$ cat src/rtl/gpio_input_conditioner_if.sv
// Pin-side bundle for the GPIO input conditioner: raw pad levels in,
// debounced level and edge pulses out.
interface gpio_input_conditioner_if #(
    parameter int unsigned WIDTH = 4
);
    logic [WIDTH-1:0] io_pins_raw;
    logic [WIDTH-1:0] io_pins_clean;
    logic [WIDTH-1:0] io_rise;
    logic [WIDTH-1:0] io_fall;
    logic             io_change;

    modport master (
        output io_pins_raw,
        input  io_pins_clean,
        input  io_rise,
        input  io_fall,
        input  io_change
    );

    modport slave (
        input  io_pins_raw,
        output io_pins_clean,
        output io_rise,
        output io_fall,
        output io_change
    );
endinterface

$ cat src/rtl/gpio_input_conditioner.sv
// Per-pin synchronizer plus stability-counter debouncer producing a clean level
// and registered one-cycle rise/fall pulses.
module gpio_input_conditioner #(
    parameter int unsigned     WIDTH           = 4,
    parameter int unsigned     SYNC_STAGES     = 2,
    parameter int unsigned     DEBOUNCE_CYCLES = 65536,
    parameter logic [WIDTH-1:0] RESET_VALUE    = '0
) (
    input logic                       io_clock,
    input logic                       io_reset,
    gpio_input_conditioner_if.slave   pins
);
    // A 1-cycle debounce still needs a 1-bit counter so the vector is never zero-width.
    localparam int unsigned CntW = (DEBOUNCE_CYCLES > 1) ? $clog2(DEBOUNCE_CYCLES) : 1;
    localparam logic [CntW-1:0] CntMax = CntW'(DEBOUNCE_CYCLES - 1);

    logic [WIDTH-1:0] sync_q [SYNC_STAGES];
    logic [CntW-1:0]  cnt_q  [WIDTH];
    logic [CntW-1:0]  cnt_d  [WIDTH];
    logic [WIDTH-1:0] clean_q, clean_d;
    logic [WIDTH-1:0] rise_q, rise_d;
    logic [WIDTH-1:0] fall_q, fall_d;
    logic             change_q, change_d;
    logic [WIDTH-1:0] sync;

    assign sync = sync_q[SYNC_STAGES-1];

    always_ff @(posedge io_clock) begin
        if (io_reset) begin
            for (int s = 0; s < SYNC_STAGES; s++) begin
                sync_q[s] <= RESET_VALUE;
            end
        end else begin
            sync_q[0] <= pins.io_pins_raw;
            for (int s = 1; s < SYNC_STAGES; s++) begin
                sync_q[s] <= sync_q[s-1];
            end
        end
    end

    always_comb begin
        clean_d = clean_q;
        rise_d  = '0;
        fall_d  = '0;
        for (int i = 0; i < WIDTH; i++) begin
            cnt_d[i] = '0;
            // Any return to the clean level drops the count: no partial credit.
            if (sync[i] != clean_q[i]) begin
                if (cnt_q[i] == CntMax) begin
                    clean_d[i] = sync[i];
                    rise_d[i]  = sync[i];
                    fall_d[i]  = ~sync[i];
                end else begin
                    cnt_d[i] = cnt_q[i] + CntW'(1);
                end
            end
        end
        change_d = |{rise_d, fall_d};
    end

    always_ff @(posedge io_clock) begin
        if (io_reset) begin
            for (int i = 0; i < WIDTH; i++) begin
                cnt_q[i] <= '0;
            end
            clean_q  <= RESET_VALUE;
            rise_q   <= '0;
            fall_q   <= '0;
            change_q <= 1'b0;
        end else begin
            for (int i = 0; i < WIDTH; i++) begin
                cnt_q[i] <= cnt_d[i];
            end
            clean_q  <= clean_d;
            rise_q   <= rise_d;
            fall_q   <= fall_d;
            change_q <= change_d;
        end
    end

    assign pins.io_pins_clean = clean_q;
    assign pins.io_rise       = rise_q;
    assign pins.io_fall       = fall_q;
    assign pins.io_change     = change_q;
endmodule
$ cat src/flat_wrapper.sv
// flat-port wrapper written by rule: the top's interface ports become plain ports
module gpio_input_conditioner_flat 
#(
    parameter int unsigned     WIDTH           = 4,
    parameter int unsigned     SYNC_STAGES     = 2,
    parameter int unsigned     DEBOUNCE_CYCLES = 65536,
    parameter logic [WIDTH-1:0] RESET_VALUE    = '0
)
  (io_clock, io_reset, pins_io_pins_raw, pins_io_pins_clean, pins_io_rise, pins_io_fall, pins_io_change);
  gpio_input_conditioner_if #(.WIDTH(WIDTH)) pins_i ();
  input logic io_clock;
  input logic io_reset;
  input wire logic [$bits(pins_i.io_pins_raw)-1:0] pins_io_pins_raw;
  output wire logic [$bits(pins_i.io_pins_clean)-1:0] pins_io_pins_clean;
  output wire logic [$bits(pins_i.io_rise)-1:0] pins_io_rise;
  output wire logic [$bits(pins_i.io_fall)-1:0] pins_io_fall;
  output wire logic [$bits(pins_i.io_change)-1:0] pins_io_change;
  assign pins_i.io_pins_raw = pins_io_pins_raw;
  assign pins_io_pins_clean = pins_i.io_pins_clean;
  assign pins_io_rise = pins_i.io_rise;
  assign pins_io_fall = pins_i.io_fall;
  assign pins_io_change = pins_i.io_change;
  gpio_input_conditioner #(.WIDTH(WIDTH), .SYNC_STAGES(SYNC_STAGES), .DEBOUNCE_CYCLES(DEBOUNCE_CYCLES), .RESET_VALUE(RESET_VALUE)) u_core (.io_clock(io_clock), .io_reset(io_reset), .pins(pins_i));
endmodule
$ cat config.mk
export PLATFORM = ihp-sg13g2
export DESIGN_NAME = gpio_input_conditioner_flat
export DESIGN_NICKNAME = d
export VERILOG_FILES = /design/src/rtl/gpio_input_conditioner_if.sv /design/src/rtl/gpio_input_conditioner.sv /design/src/flat_wrapper.sv
export SDC_FILE = /design/constraint.sdc
export NUM_CORES = 1
export LEC_CHECK = 0
export BUFFER_PORTS_ARGS = -buffer_cell sg13g2_buf_2
export CAP_MARGIN = 20
export CORE_MARGIN = 22
export CORE_UTILIZATION = 45
export DETAILED_ROUTE_END_ITERATION = 6
export PLACE_DENSITY = 0.76
export SYNTH_ARGS = -nofsm -noshare
export SYNTH_HDL_FRONTEND = slang
export SYNTH_SLANG_ARGS = --single-unit
$ cat constraint.sdc
create_clock -name io_clock -period 3 [get_ports io_clock]
set_clock_uncertainty 0.1 [all_clocks]
set_input_delay 0.6 -clock io_clock [delete_from_list [all_inputs] [get_ports io_clock]]
set_output_delay 0.6 -clock io_clock [all_outputs]
set_load 0.005 [all_outputs]
==> Yosys cells after proc, flatten, opt, wreduce, memory -nomap -nowiden <==
Memory sizes are Yosys's and may differ from the RTL's.
Index checks and enable logic that the tools add are counted.
{ "classes": {"n_addsub": 4, "n_mul": 0, "n_div": 0, "order_cmp": 0, "n_eq_ne": 8, "shift": 0, "n_mux": 33, "n_bitwise": 10, "n_reduce_logical": 5} }
{ "op_table": {"columns": ["op", "count"], "rows": [
  ["$mux W16", 12],
  ["$add A16 B1 Y16 const B", 4],
  ["$eq A16 B16 Y1 const B", 4],
  ["$mux W1", 19],
  ["$mux W4", 2],
  ["$reduce_and A2 Y1", 4],
  ["$reduce_or A8 Y1", 1],
  ["$or A1 B1 Y1", 6],
  ["$ne A1 B1 Y1", 4],
  ["$not A1 Y1", 4]
]} }
{ "totals": {"regBits": 13, "latchBits": 0, "ramBits": 72, "mem_bits_ro": 0, "in_bits": 6, "elab_cells": 69, "n_memories": 2} }
{ "mem_list": {"columns": ["name", "depth", "width", "rd", "rd_ports_with_merged_regs", "write_ports", "line", "text"], "rows": [
  ["u_core.cnt_q", 4, 16, 4, 0, 4, "gpio_input_conditioner.sv:18", "logic [CntW-1:0] cnt_q [WIDTH];"],
  ["u_core.sync_q", 2, 4, 2, 0, 2, "gpio_input_conditioner.sv:17", "logic [WIDTH-1:0] sync_q [SYNC_STAGES];"]
]} }

==> Longest topological paths before layout <==
Gate-level depths: netlist of the first run.
{ "logic_depth": {"depth_word": 4, "mapped_depth": 6} }

==> Least setup slack after synthesis of the first run <==
Ideal clock, no wire load.
{ "synth_timing": {"path_type": "input to register", "start": "input port io_reset", "end": "memory u_core.cnt_q[3][4] (netlist bit)", "arrival_time_ns": 1.168, "path_slack_ns": 1.611, "cell_stages": 6, "cell_sequence": "buf_1 -> a21o_1 -> buf_1 -> nand2b_1 -> buf_2 -> nor2_1"} }
{ "synth_lines": {"columns": ["element", "line", "text"], "rows": [
  ["from (decl)", "flat_wrapper.sv:12", "input logic io_reset;"],
  ["to (decl)", "gpio_input_conditioner.sv:18", null]
]} }

==> results of run 1 <==
through the flow:
step	utilization	hold WS (ns)	std cells	cell area, um^2
final	0.545	0.161	497	8160
after global routing	0.545	0.170	497	8160
after CTS	0.545	0.165	497	8160
after detailed placement	0.515	0.153	469	7710
after global placement	0.515	0.148	469	7710
after floorplan	-	0.146	452	7560
area by class of cell:
cell class              count  area (um^2)
fillers                   807         6820
flip-flops and latches     85         4160
multi-input cells         261         2650
tie cells                  85          617
clock buffers              17          392
repair buffers             25          214
inverters                  13         70.8
clock inverters            11         59.9
power groups by stage:
stage	sequential, W	clock, W	combinational, W
4_1_cts	0.00154	0.000716	0.0000272
3_3_place_gp	0.00156	0	0.0000265
3_5_place_dp	0.00156	0	0.0000272
6_report	0.00154	0.000696	0.0000289
5_1_grt	0.00154	0.000758	0.0000336
2_1_floorplan	0.00156	0	0.0000223
worst paths after layout:
check / cells after the start / slack (ns) / startpoint / endpoint
worst max-delay path: 5 / 1.40 / u_core.cnt_q[0][0] / u_core.cnt_q[0][2]
worst min-delay path: 1 / 0.16 / u_core.sync_q[0][3] / u_core.sync_q[0][7]
worst max register to register: 5 / 1.40 / u_core.cnt_q[0][0] / u_core.cnt_q[0][2]
worst min register to register: 1 / 0.16 / u_core.sync_q[0][3] / u_core.sync_q[0][7]
kinds of logic after synthesis:
group	after synthesis
buf+inv	21
compound gates	7
xor+xnor	61
flops	85
simple gates	191
mux	2
other cells	1
critical path: cells and delay by family (launching register included):
kind	cells	cell delay (ns)
simple gates	4	0.97
flops	1	0.24
buf+inv	1	0.16
layer usage:
metal   track usage  routed length, um  up-vias
Metal1            -                  -     1448
Metal2        0.126               5410     1096
Metal3       0.0704               3730       23
Metal4            0                 86        0
Metal5            0                  0        -
state kept, by name, summed over array words and instances, names as in the netlist:
register                   count
u_core.pins.io_fall            4
u_core.pins.io_rise            4
u_core.cnt_q                  64
u_core.pins.io_pins_clean      4
u_core.pins.io_change          1
u_core.sync_q                  8
cells in the final DEF (no fill, tap or decap), drive strengths merged, types with 3 or more instances in the layout:
cell and instances:
dfrbpq 85, nand2b 8, inv 24, nand4 20
nor2 83, xnor2 26, buf 42, xor2 35
nand3 21, nor2b 10, a21oi 3, nor3 9
tiehi 85, nand2 22, nor4 9, and4 3
==> results.md, run 1 <==
- P_int: 0.00196 W
- Clk slew on worst S/H paths: approximately 0.030 ns
- Violated checks: max-fanout violations
- ANT nets after route: 0
- Synth Area per Inst: between 15 and 20 um^2
- Sequential power share: 0.680
- # Max-Cap Violations: 0
- Most frequent cells after synthesis: dfrbpq_1, nor2_1, xor2_1
- Startpoint Class: register
- Vias: around 2600
- Clock buffer count from CTS: 17
- Tap Cells: 0
- Setup WS post-layout: around 1.4 ns
- Share of the yosys chip area belonging to registers: 0.599
- Vias in the first global route: 2698
- Setup bufs post-CTS: 0
- Yosys warns: 1
- Synth Instances: 368
- Max-fanout violation count: 1
- Critical Path Max Stage Delay: between 0.4 and 0.5 ns
- Setup WS pre-CTS: between 1 and 1.5 ns
- CP Data Required Time: slightly above 3 ns
- Clock Power Share: 0.307
- PD cells: about 280 nW/um^2
- CTS tree: done
- Dominant cell by count in the synthesized netlist: dfrbpq_1
- Ant. Diodes: 0
- Mapped cell area: ~7000 um^2
- Chip width: around 170 um
- Total track usage: 0.0474
- Vias/cell: ~5.2
- Drt first pass iters: 4
- Primary FF master, synth: dfrbpq_1
- WP data arrival: about 1.7 ns
- Maximum clock insertion buffer count: 2
- Synthesized flop and latch total: 85
- Status: complete, but fails checks
- Post-DP HPWL: 7010 um
- Initial DRC Count: ~130
- TNS Setup: 0 ns
- Initial Util: 0.464
- Compound-Gate Fraction of Synth Area: 0.0104
- Die area: roughly 28000 um^2
- Share of the synthesized area in the top cell type: 0.599
- CP max-delay cell: nor4_1
- Post-synth cell types: 27
- Largest family of logic cells by synthesized area: simple AND/OR/NAND/NOR gates
- Crit path max fanout: 7
- First-pass GRT wire length: approximately 16000 um
- CTS sink cnt: 85
- Critical path class: reg -> reg
- Fraction of layout cells with a size suffix above 1: 0.0785
- Initial antenna violation count: 0
- I/O Buffers: 18
- Pwr Total: 0.00227 W
- Core ar.: roughly 15000 um^2
- Peak supply drop: between 3000 and 4000 uV
- Worst-margin pin slew: slightly below 0.4 ns
- RSZ-0062 raised after global routing: no
- CP Capture Type: register
- DR DRC count: 0
- Switching Share: 0.136
- Multiplexer share of the synthesized area: 0.00522
- Final Hold Fails: 0
- Largest net degree at the start of global routing: 17
- Row cnt: 32
- GRT overflow: 0
- Routed wire length: 9220 um
- Slew headroom: 0.842
- Sw power: 0.000307 W
- XOR/XNOR share of the synthesized area: 0.127
- Min cycle time layout: 1.60 ns
- Leak Pwr: between 400 and 500 nW
- Die Y: between 150 and 200 um
- Cts-stage hold buffer count: 0
- Routability cong.: between 0.4 and 0.5
- CP cell instances: nand4_1, nor4_1, or2_1, buf_1, nor2_1
- H-tree depth: 4
- Yosys top cell by area: dfrbpq_1
- Clock Root Buffer: buf_4
- Gate power share: 0.013
- F_max: roughly 0.63 GHz
- Final #Nets: slightly below 500
- Area grow syn2layout: 17.4%
- Drt wl/cell: between 15 and 20 um
- Largest cells by area after synthesis: dfrbpq_1, nor2_1, xor2_1
- Post-CTS resize count: 0
- Post-synthesis simple-gate area fraction: 0.238
- Slew Limit Fails: 0
- Setup violators final: 0
- Total I/O pin count: 19
- Clock latency on the worst-skew pair: between 0.3 and 0.4 ns
- HP Class: reg -> reg
- Final period util: 0.532
Power figures use the tool's default switching activity.
==> run 2, diff against run 1 <==
- clock period: 3 -> 1.6 ns (I/O delays scaled with it)
==> results.md, run 2 (synthesis gave the netlist of run 1 again) <==
- ANT nets after route: 0 (unchanged)
- Most Crowded Layer GR: Metal2
- PD cells: 517 nW/um^2 (+86%)
- Total I/O pin count: 19 (unchanged)
- Clock Root Buffer: buf_4
- Initial Util: 0.464 (unchanged)
- Row cnt: 32 (unchanged)
- Vias/cell: 5.07 (-1.9%)
- Setup bufs post-CTS: 0 (unchanged)
- First-pass GRT wire length: 15300 um (-1.9%)
- Vias in the first global route: 2652 (-1.7%)
- Post-CTS resize count: 0 (unchanged)
- DR DRC count: 0 (unchanged)
- Routed wire length: 8860 um (-3.9%)
- Max-fanout violation count: 1 (unchanged)
- Cts-stage hold buffer count: 0 (unchanged)
- Clock buffer count from CTS: 17 (unchanged)
- Worst-margin pin slew: 0.326 ns (-0.0696 ns)
- Violated checks: max-fanout violations
- Biggest regs: u_core.cnt_q: 64 flops, u_core.sync_q: 8 flops
- Slew headroom: 0.870 (+0.0278)
- Finished Cell Area: 8220 um^2 (+0.71%)
- Metal4 global-route usage: 0 (unchanged)
- Crit path max fanout: 8 (+1)
- Routability cong.: 0.497 (about the same)
- Final #Nets: 502 (+1.6%)
- RSZ-0062 raised after global routing: no
- Tap Cells: 0 (unchanged)
- F_max: 0.707 GHz (+13%)
- Drt wl/cell: 17.6 um (-5.4%)
- Leak Pwr: 456 nW (-0.24%)
- Fraction of layout cells with a size suffix above 1: 0.0772 (-0.00124)
- Critical path class: reg -> reg
- Core ar.: 15000 um^2 (unchanged)
- Final Hold Fails: 0 (unchanged)
- Ant. Diodes: 0 (unchanged)
- Chip width: 168 um (unchanged)
- Max reg flops: 64 (unchanged)
- Placed cell count: 477 (+1.7%)
- WP data arrival: 1.52 ns (-0.19 ns)
- HP Class: in -> reg
- Area grow syn2layout: 18.3%
- CP Data Required Time: 1.71 ns (-1.40 ns)
- Worst reg2reg path depth: 6 (+1)
- I/O Buffers: 18 (unchanged)
- Metal2 Resource Use GR: 0.122 (-0.00368)
- Startpoint Class: register
- H-tree depth: 4 (unchanged)
- Worst reg2reg path startpoint: u_core.cnt_q[3][0]
- Worst flop-to-flop path endpoint: u_core.cnt_q[3][3]
- Post-DP HPWL: 6700 um (-4.5%)
- Commonest cells after routing, fill and taps aside: dfrbpq_1, tiehi, nor2_1
- CP Capture Type: register
- Clock latency on the worst-skew pair: 0.33 ns (about the same)
- Peak supply drop: 12500 uV (+230%)
- # Max-Cap Violations: 0 (unchanged)
- Die area: 28300 um^2 (unchanged)
- Biggest register: u_core.cnt_q
- Worst R2R Setup Slack: 0.19 ns (-1.22 ns)
- Largest net degree at the start of global routing: 17 (unchanged)
- Min cycle time layout: 1.41 ns (-0.181 ns)
- Drt first pass iters: 4 (unchanged)
- Clk slew on worst S/H paths: 0.03 ns (about the same)
- Crit path to: u_core.cnt_q[3][3]
- GRT overflow: 0 (unchanged)
- Fin cells: 505 (+1.6%)
- Die Y: 168 um (unchanged)
- Initial antenna violation count: 0 (unchanged)
- Post-DP Area: 7770 um^2 (+0.75%)
- Crit path from: u_core.cnt_q[3][0]
- Metal3 Usage GRT: 0.0706 (+0.000245)
- Total track usage: 0.0467 (-0.000732)
- Vias: 2560 (-0.27%)
- Status: complete, but fails checks
- Maximum clock insertion buffer count: 2 (unchanged)
- Final period util: 0.884 (+0.352)
- Setup violators final: 0 (unchanged)
- CTS sink cnt: 85 (unchanged)
- CTS tree: done
- Slew Limit Fails: 0 (unchanged)
- Initial DRC Count: 94 (-26%)
- TNS Setup: 0 ns (unchanged)
run 2: power breakdown:
group / switching [W] / internal (W) / total [W]
combinational: 0.0000396 / 0.0000148 / 0.0000544
clock: 0.000531 / 0.000774 / 0.00131
sequential: 0.00000513 / 0.00288 / 0.00289
run 2: critical path, cell delays in order, from the launching register on:
cell and delay, ns:
dfrbpq_1 0.22, nand4_1 0.19, nor3_2 0.22, nand3_1 0.21, nand2b_1 0.12, buf_1 0.17, nor2_1 0.07
run 2: layout make-up:
type | instances | area, um^2
Clock buffer | 17 | 392
Clock inverter | 11 | 59.9
Fill cell | 806 | 6760
Inverter | 13 | 70.8
Multi-Input combinational cell | 261 | 2650
Sequential cell | 85 | 4160
Tie cell | 85 | 617
Timing Repair Buffer | 33 | 272
run 2: how the worst min path moves through the flow:
stage	startpoint	endpoint	slack [ns]	cells past startpoint
global placement	u_core.sync_q[0][3]	u_core.sync_q[0][7]	0.15	1
floorplan	u_core.sync_q[0][0]	u_core.sync_q[0][4]	0.15	1
CTS	pins_io_pins_raw[0]	u_core.sync_q[0][0]	0.02	2
detailed placement	u_core.sync_q[0][3]	u_core.sync_q[0][7]	0.15	1
global route	pins_io_pins_raw[0]	u_core.sync_q[0][0]	0.0003	2
finish	pins_io_pins_raw[0]	u_core.sync_q[0][0]	0.04	2
run 2: metrics by stage:
step,util,power [W],worst slack [ns],hold WS (ns)
after floorplan,-,0.00296,0.326,0.146
after global placement,0.519,0.00297,0.247,0.149
after detailed placement,0.519,0.00297,0.194,0.148
after CTS,0.549,0.00428,0.162,0.0177
after global routing,0.549,0.00438,0.0421,0.000261
final,0.549,0.00425,0.186,0.0377
run 2: metal layers:
layer | vias to the layer above | wire (um)
Metal1 | 1464 | -
Metal2 | 1069 | 5060
Metal3 | 27 | 3640
Metal4 | 0 | 162
Metal5 | - | 0
==> run 3, diff against run 2 <==
- CORE_UTILIZATION: 45 -> 50
- PLACE_DENSITY: 0.76 -> 0.82
==> results.md, run 3 (synthesis gave the netlist of run 1 again) <==
- Status: complete, but fails checks
- Violated checks: max-fanout violations
- Placed cell count: 478 (+0.21%)
- HP Class: in -> reg
- CTS tree: done
- Startpoint Class: register
- HP Start: pins_io_pins_raw[0]
- WP data arrival: 1.50 ns (-0.02 ns)
- WHS Endpoint: u_core.sync_q[0][0]
- Final #Nets: 503 (+0.20%)
- Max reg flops: 64 (unchanged)
- Worst reg2reg path depth: 6 (unchanged)
- Slew headroom: 0.876 (+0.00580)
- I/O Buffers: 18 (unchanged)
- Chip width: 162 um (-3.8%)
- Clock Root Buffer: buf_4
- Biggest register: u_core.cnt_q
- Crit path max fanout: 5 (-3)
- Drt wl/cell: 17.8 um (+1.5%)
- Post-CTS resize count: 0 (unchanged)
- Setup WS pre-CTS: 0.210 ns (+0.0159 ns)
- Biggest regs: u_core.cnt_q: 64 flops, u_core.sync_q: 8 flops
- Clock latency on the worst-skew pair: 0.33 ns (about the same)
- Die area: 26200 um^2 (-7.4%)
- Hold path depth: 2 (unchanged)
- Core Util, Final: 0.597 (+0.0483)
- Min cycle time layout: 1.39 ns (-0.0214 ns)
- Fraction of layout cells with a size suffix above 1: 0.0771 (-0.000153)
- GRT overflow: 0 (unchanged)
- Peak supply drop: 10000 uV (-19%)
- Final Hold Fails: 0 (unchanged)
- CP Data Required Time: 1.71 ns (about the same)
- Area of the multi-input gates: 2650 um^2 (unchanged)
- Leak Pwr: 383 nW (-16%)
- Final period util: 0.871 (-0.0134)
- Metal3 WL: 3370 um (-7.3%)
- # Max-Cap Violations: 0 (unchanged)
- Worst R2R Setup Slack: 0.21 ns (+0.02 ns)
- Commonest cells after routing, fill and taps aside: dfrbpq_1, tiehi, nor2_1
- RSZ-0062 raised after global routing: no
- Maximum clock insertion buffer count: 2 (unchanged)
- Clk slew on worst S/H paths: 0.04 ns (about the same)
- Row cnt: 31 (-3.1%)
- Setup violators final: 0 (unchanged)
- First-pass GRT wire length: 15600 um (+2.3%)
- Routed wire length: 9010 um (+1.7%)
- Initial antenna violation count: 0 (unchanged)
- Die Y: 162 um (-3.8%)
- H-tree depth: 4 (unchanged)
- Worst reg2reg path startpoint: u_core.cnt_q[3][0]
- Wire length on Metal4: 159 um (-1.9%)
- Vias/cell: 5.02 (-0.94%)
- Total track usage: 0.0515 (+0.00485)
- Initial DRC Count: 129 (+37%)
- CP Capture Type: register
- Max-fanout violation count: 1 (unchanged)
- TNS Setup: 0 ns (unchanged)
- Post-DP HPWL: 6970 um (+4.1%)
- Clock buffer count from CTS: 17 (unchanged)
- Critical path class: reg -> reg
- F_max: 0.718 GHz (+1.5%)
- Core ar.: 13800 um^2 (-8.0%)
- Worst-margin pin slew: 0.311 ns (-0.0145 ns)
- Routability cong.: 0.487 (-2.1%)
- Initial Util: 0.504 (+0.0404)
- Total I/O pin count: 19 (unchanged)
- CTS sink cnt: 85 (unchanged)
- PD cells: 516 nW/um^2 (-0.20%)
- Ant. Diodes: 0 (unchanged)
- Metal2 wire length: 5480 um (+8.3%)
- Tap Cells: 0 (unchanged)
- Largest net degree at the start of global routing: 17 (unchanged)
- DR DRC count: 0 (unchanged)
- ANT nets after route: 0 (unchanged)
- Vias in the first global route: 2674 (+0.83%)
- Fin cells: 506 (+0.20%)
- # fillers: 704 (-13%)
- FF+latch area: 4160 um^2 (unchanged)
- Slew Limit Fails: 0 (unchanged)
- Vias: 2541 (-0.74%)
- Area grow syn2layout: 18.4% (about the same)
- Drt first pass iters: 6 (+2)
- Worst flop-to-flop path endpoint: u_core.cnt_q[3][14]
- Setup WS post-layout: 0.207 ns (+0.0214 ns)
- Cts-stage hold buffer count: 0 (unchanged)
- Setup bufs post-CTS: 0 (unchanged)
==> run 3: cell count changes in the layout (fill, tap and decap cells not counted) <==
| cell | before | now |
|---|---|---|
| buf_1 | 15 | 16 |
==> run 3: final cells by class <==
class,count,share of cell area
clock buffers,17,0.0476
clock inverters,11,0.00728
inverters,13,0.00860
multi-input cells,261,0.321
flip-flops and latches,85,0.506
tie cells,85,0.0750
repair buffers,34,0.0340
==> run 3: worst max-delay path by stage <==
stage,from,end,slack (ns),depth (start not counted)
floorplan,u_core.cnt_q[2][0],u_core.pins.io_pins_clean[2],0.33,5
global placement,u_core.cnt_q[3][0],u_core.cnt_q[3][14],0.28,6
detailed placement,u_core.cnt_q[3][0],u_core.cnt_q[3][2],0.21,6
CTS,u_core.cnt_q[3][0],u_core.cnt_q[3][2],0.20,6
global route,u_core.cnt_q[3][0],u_core.cnt_q[3][2],0.05,6
finish,u_core.cnt_q[3][0],u_core.cnt_q[3][14],0.21,6
==> run 3: stage by stage <==
| step | hold slack [ns] | cell area [um^2] | power (W) |
|---|---|---|---|
| 2_1_floorplan | 0.146 | 7560 | 0.00296 |
| 3_3_place_gp | 0.148 | 7780 | 0.00297 |
| 3_5_place_dp | 0.150 | 7780 | 0.00297 |
| 4_1_cts | 0.0239 | 8230 | 0.00428 |
| 5_1_grt | 0.00600 | 8230 | 0.00438 |
| 6_report | 0.0391 | 8230 | 0.00424 |
==> run 3: worst max-delay path: stages, from the launching register on <==
cell      delay, ns
dfrbpq_1       0.23
nand4_1        0.17
buf_1          0.14
nor4_1         0.30
nand3_1        0.17
xor2_1         0.12
nor2_1         0.05
==> run 3: power breakdown <==
group          switching, W   total, W  internal (W)
Combinational     0.0000404  0.0000554     0.0000150
Sequential       0.00000530    0.00289       0.00288
Clock              0.000526    0.00130      0.000773
Total              0.000572    0.00424       0.00367
==> run 3: layer usage <==
metal,GRT usage,up-vias,part of all wire
Metal2,0.144,1044,0.61
Metal5,0,-,0
Metal3,0.0709,30,0.37
Metal4,0,0,0.018
Metal1,-,1467,-
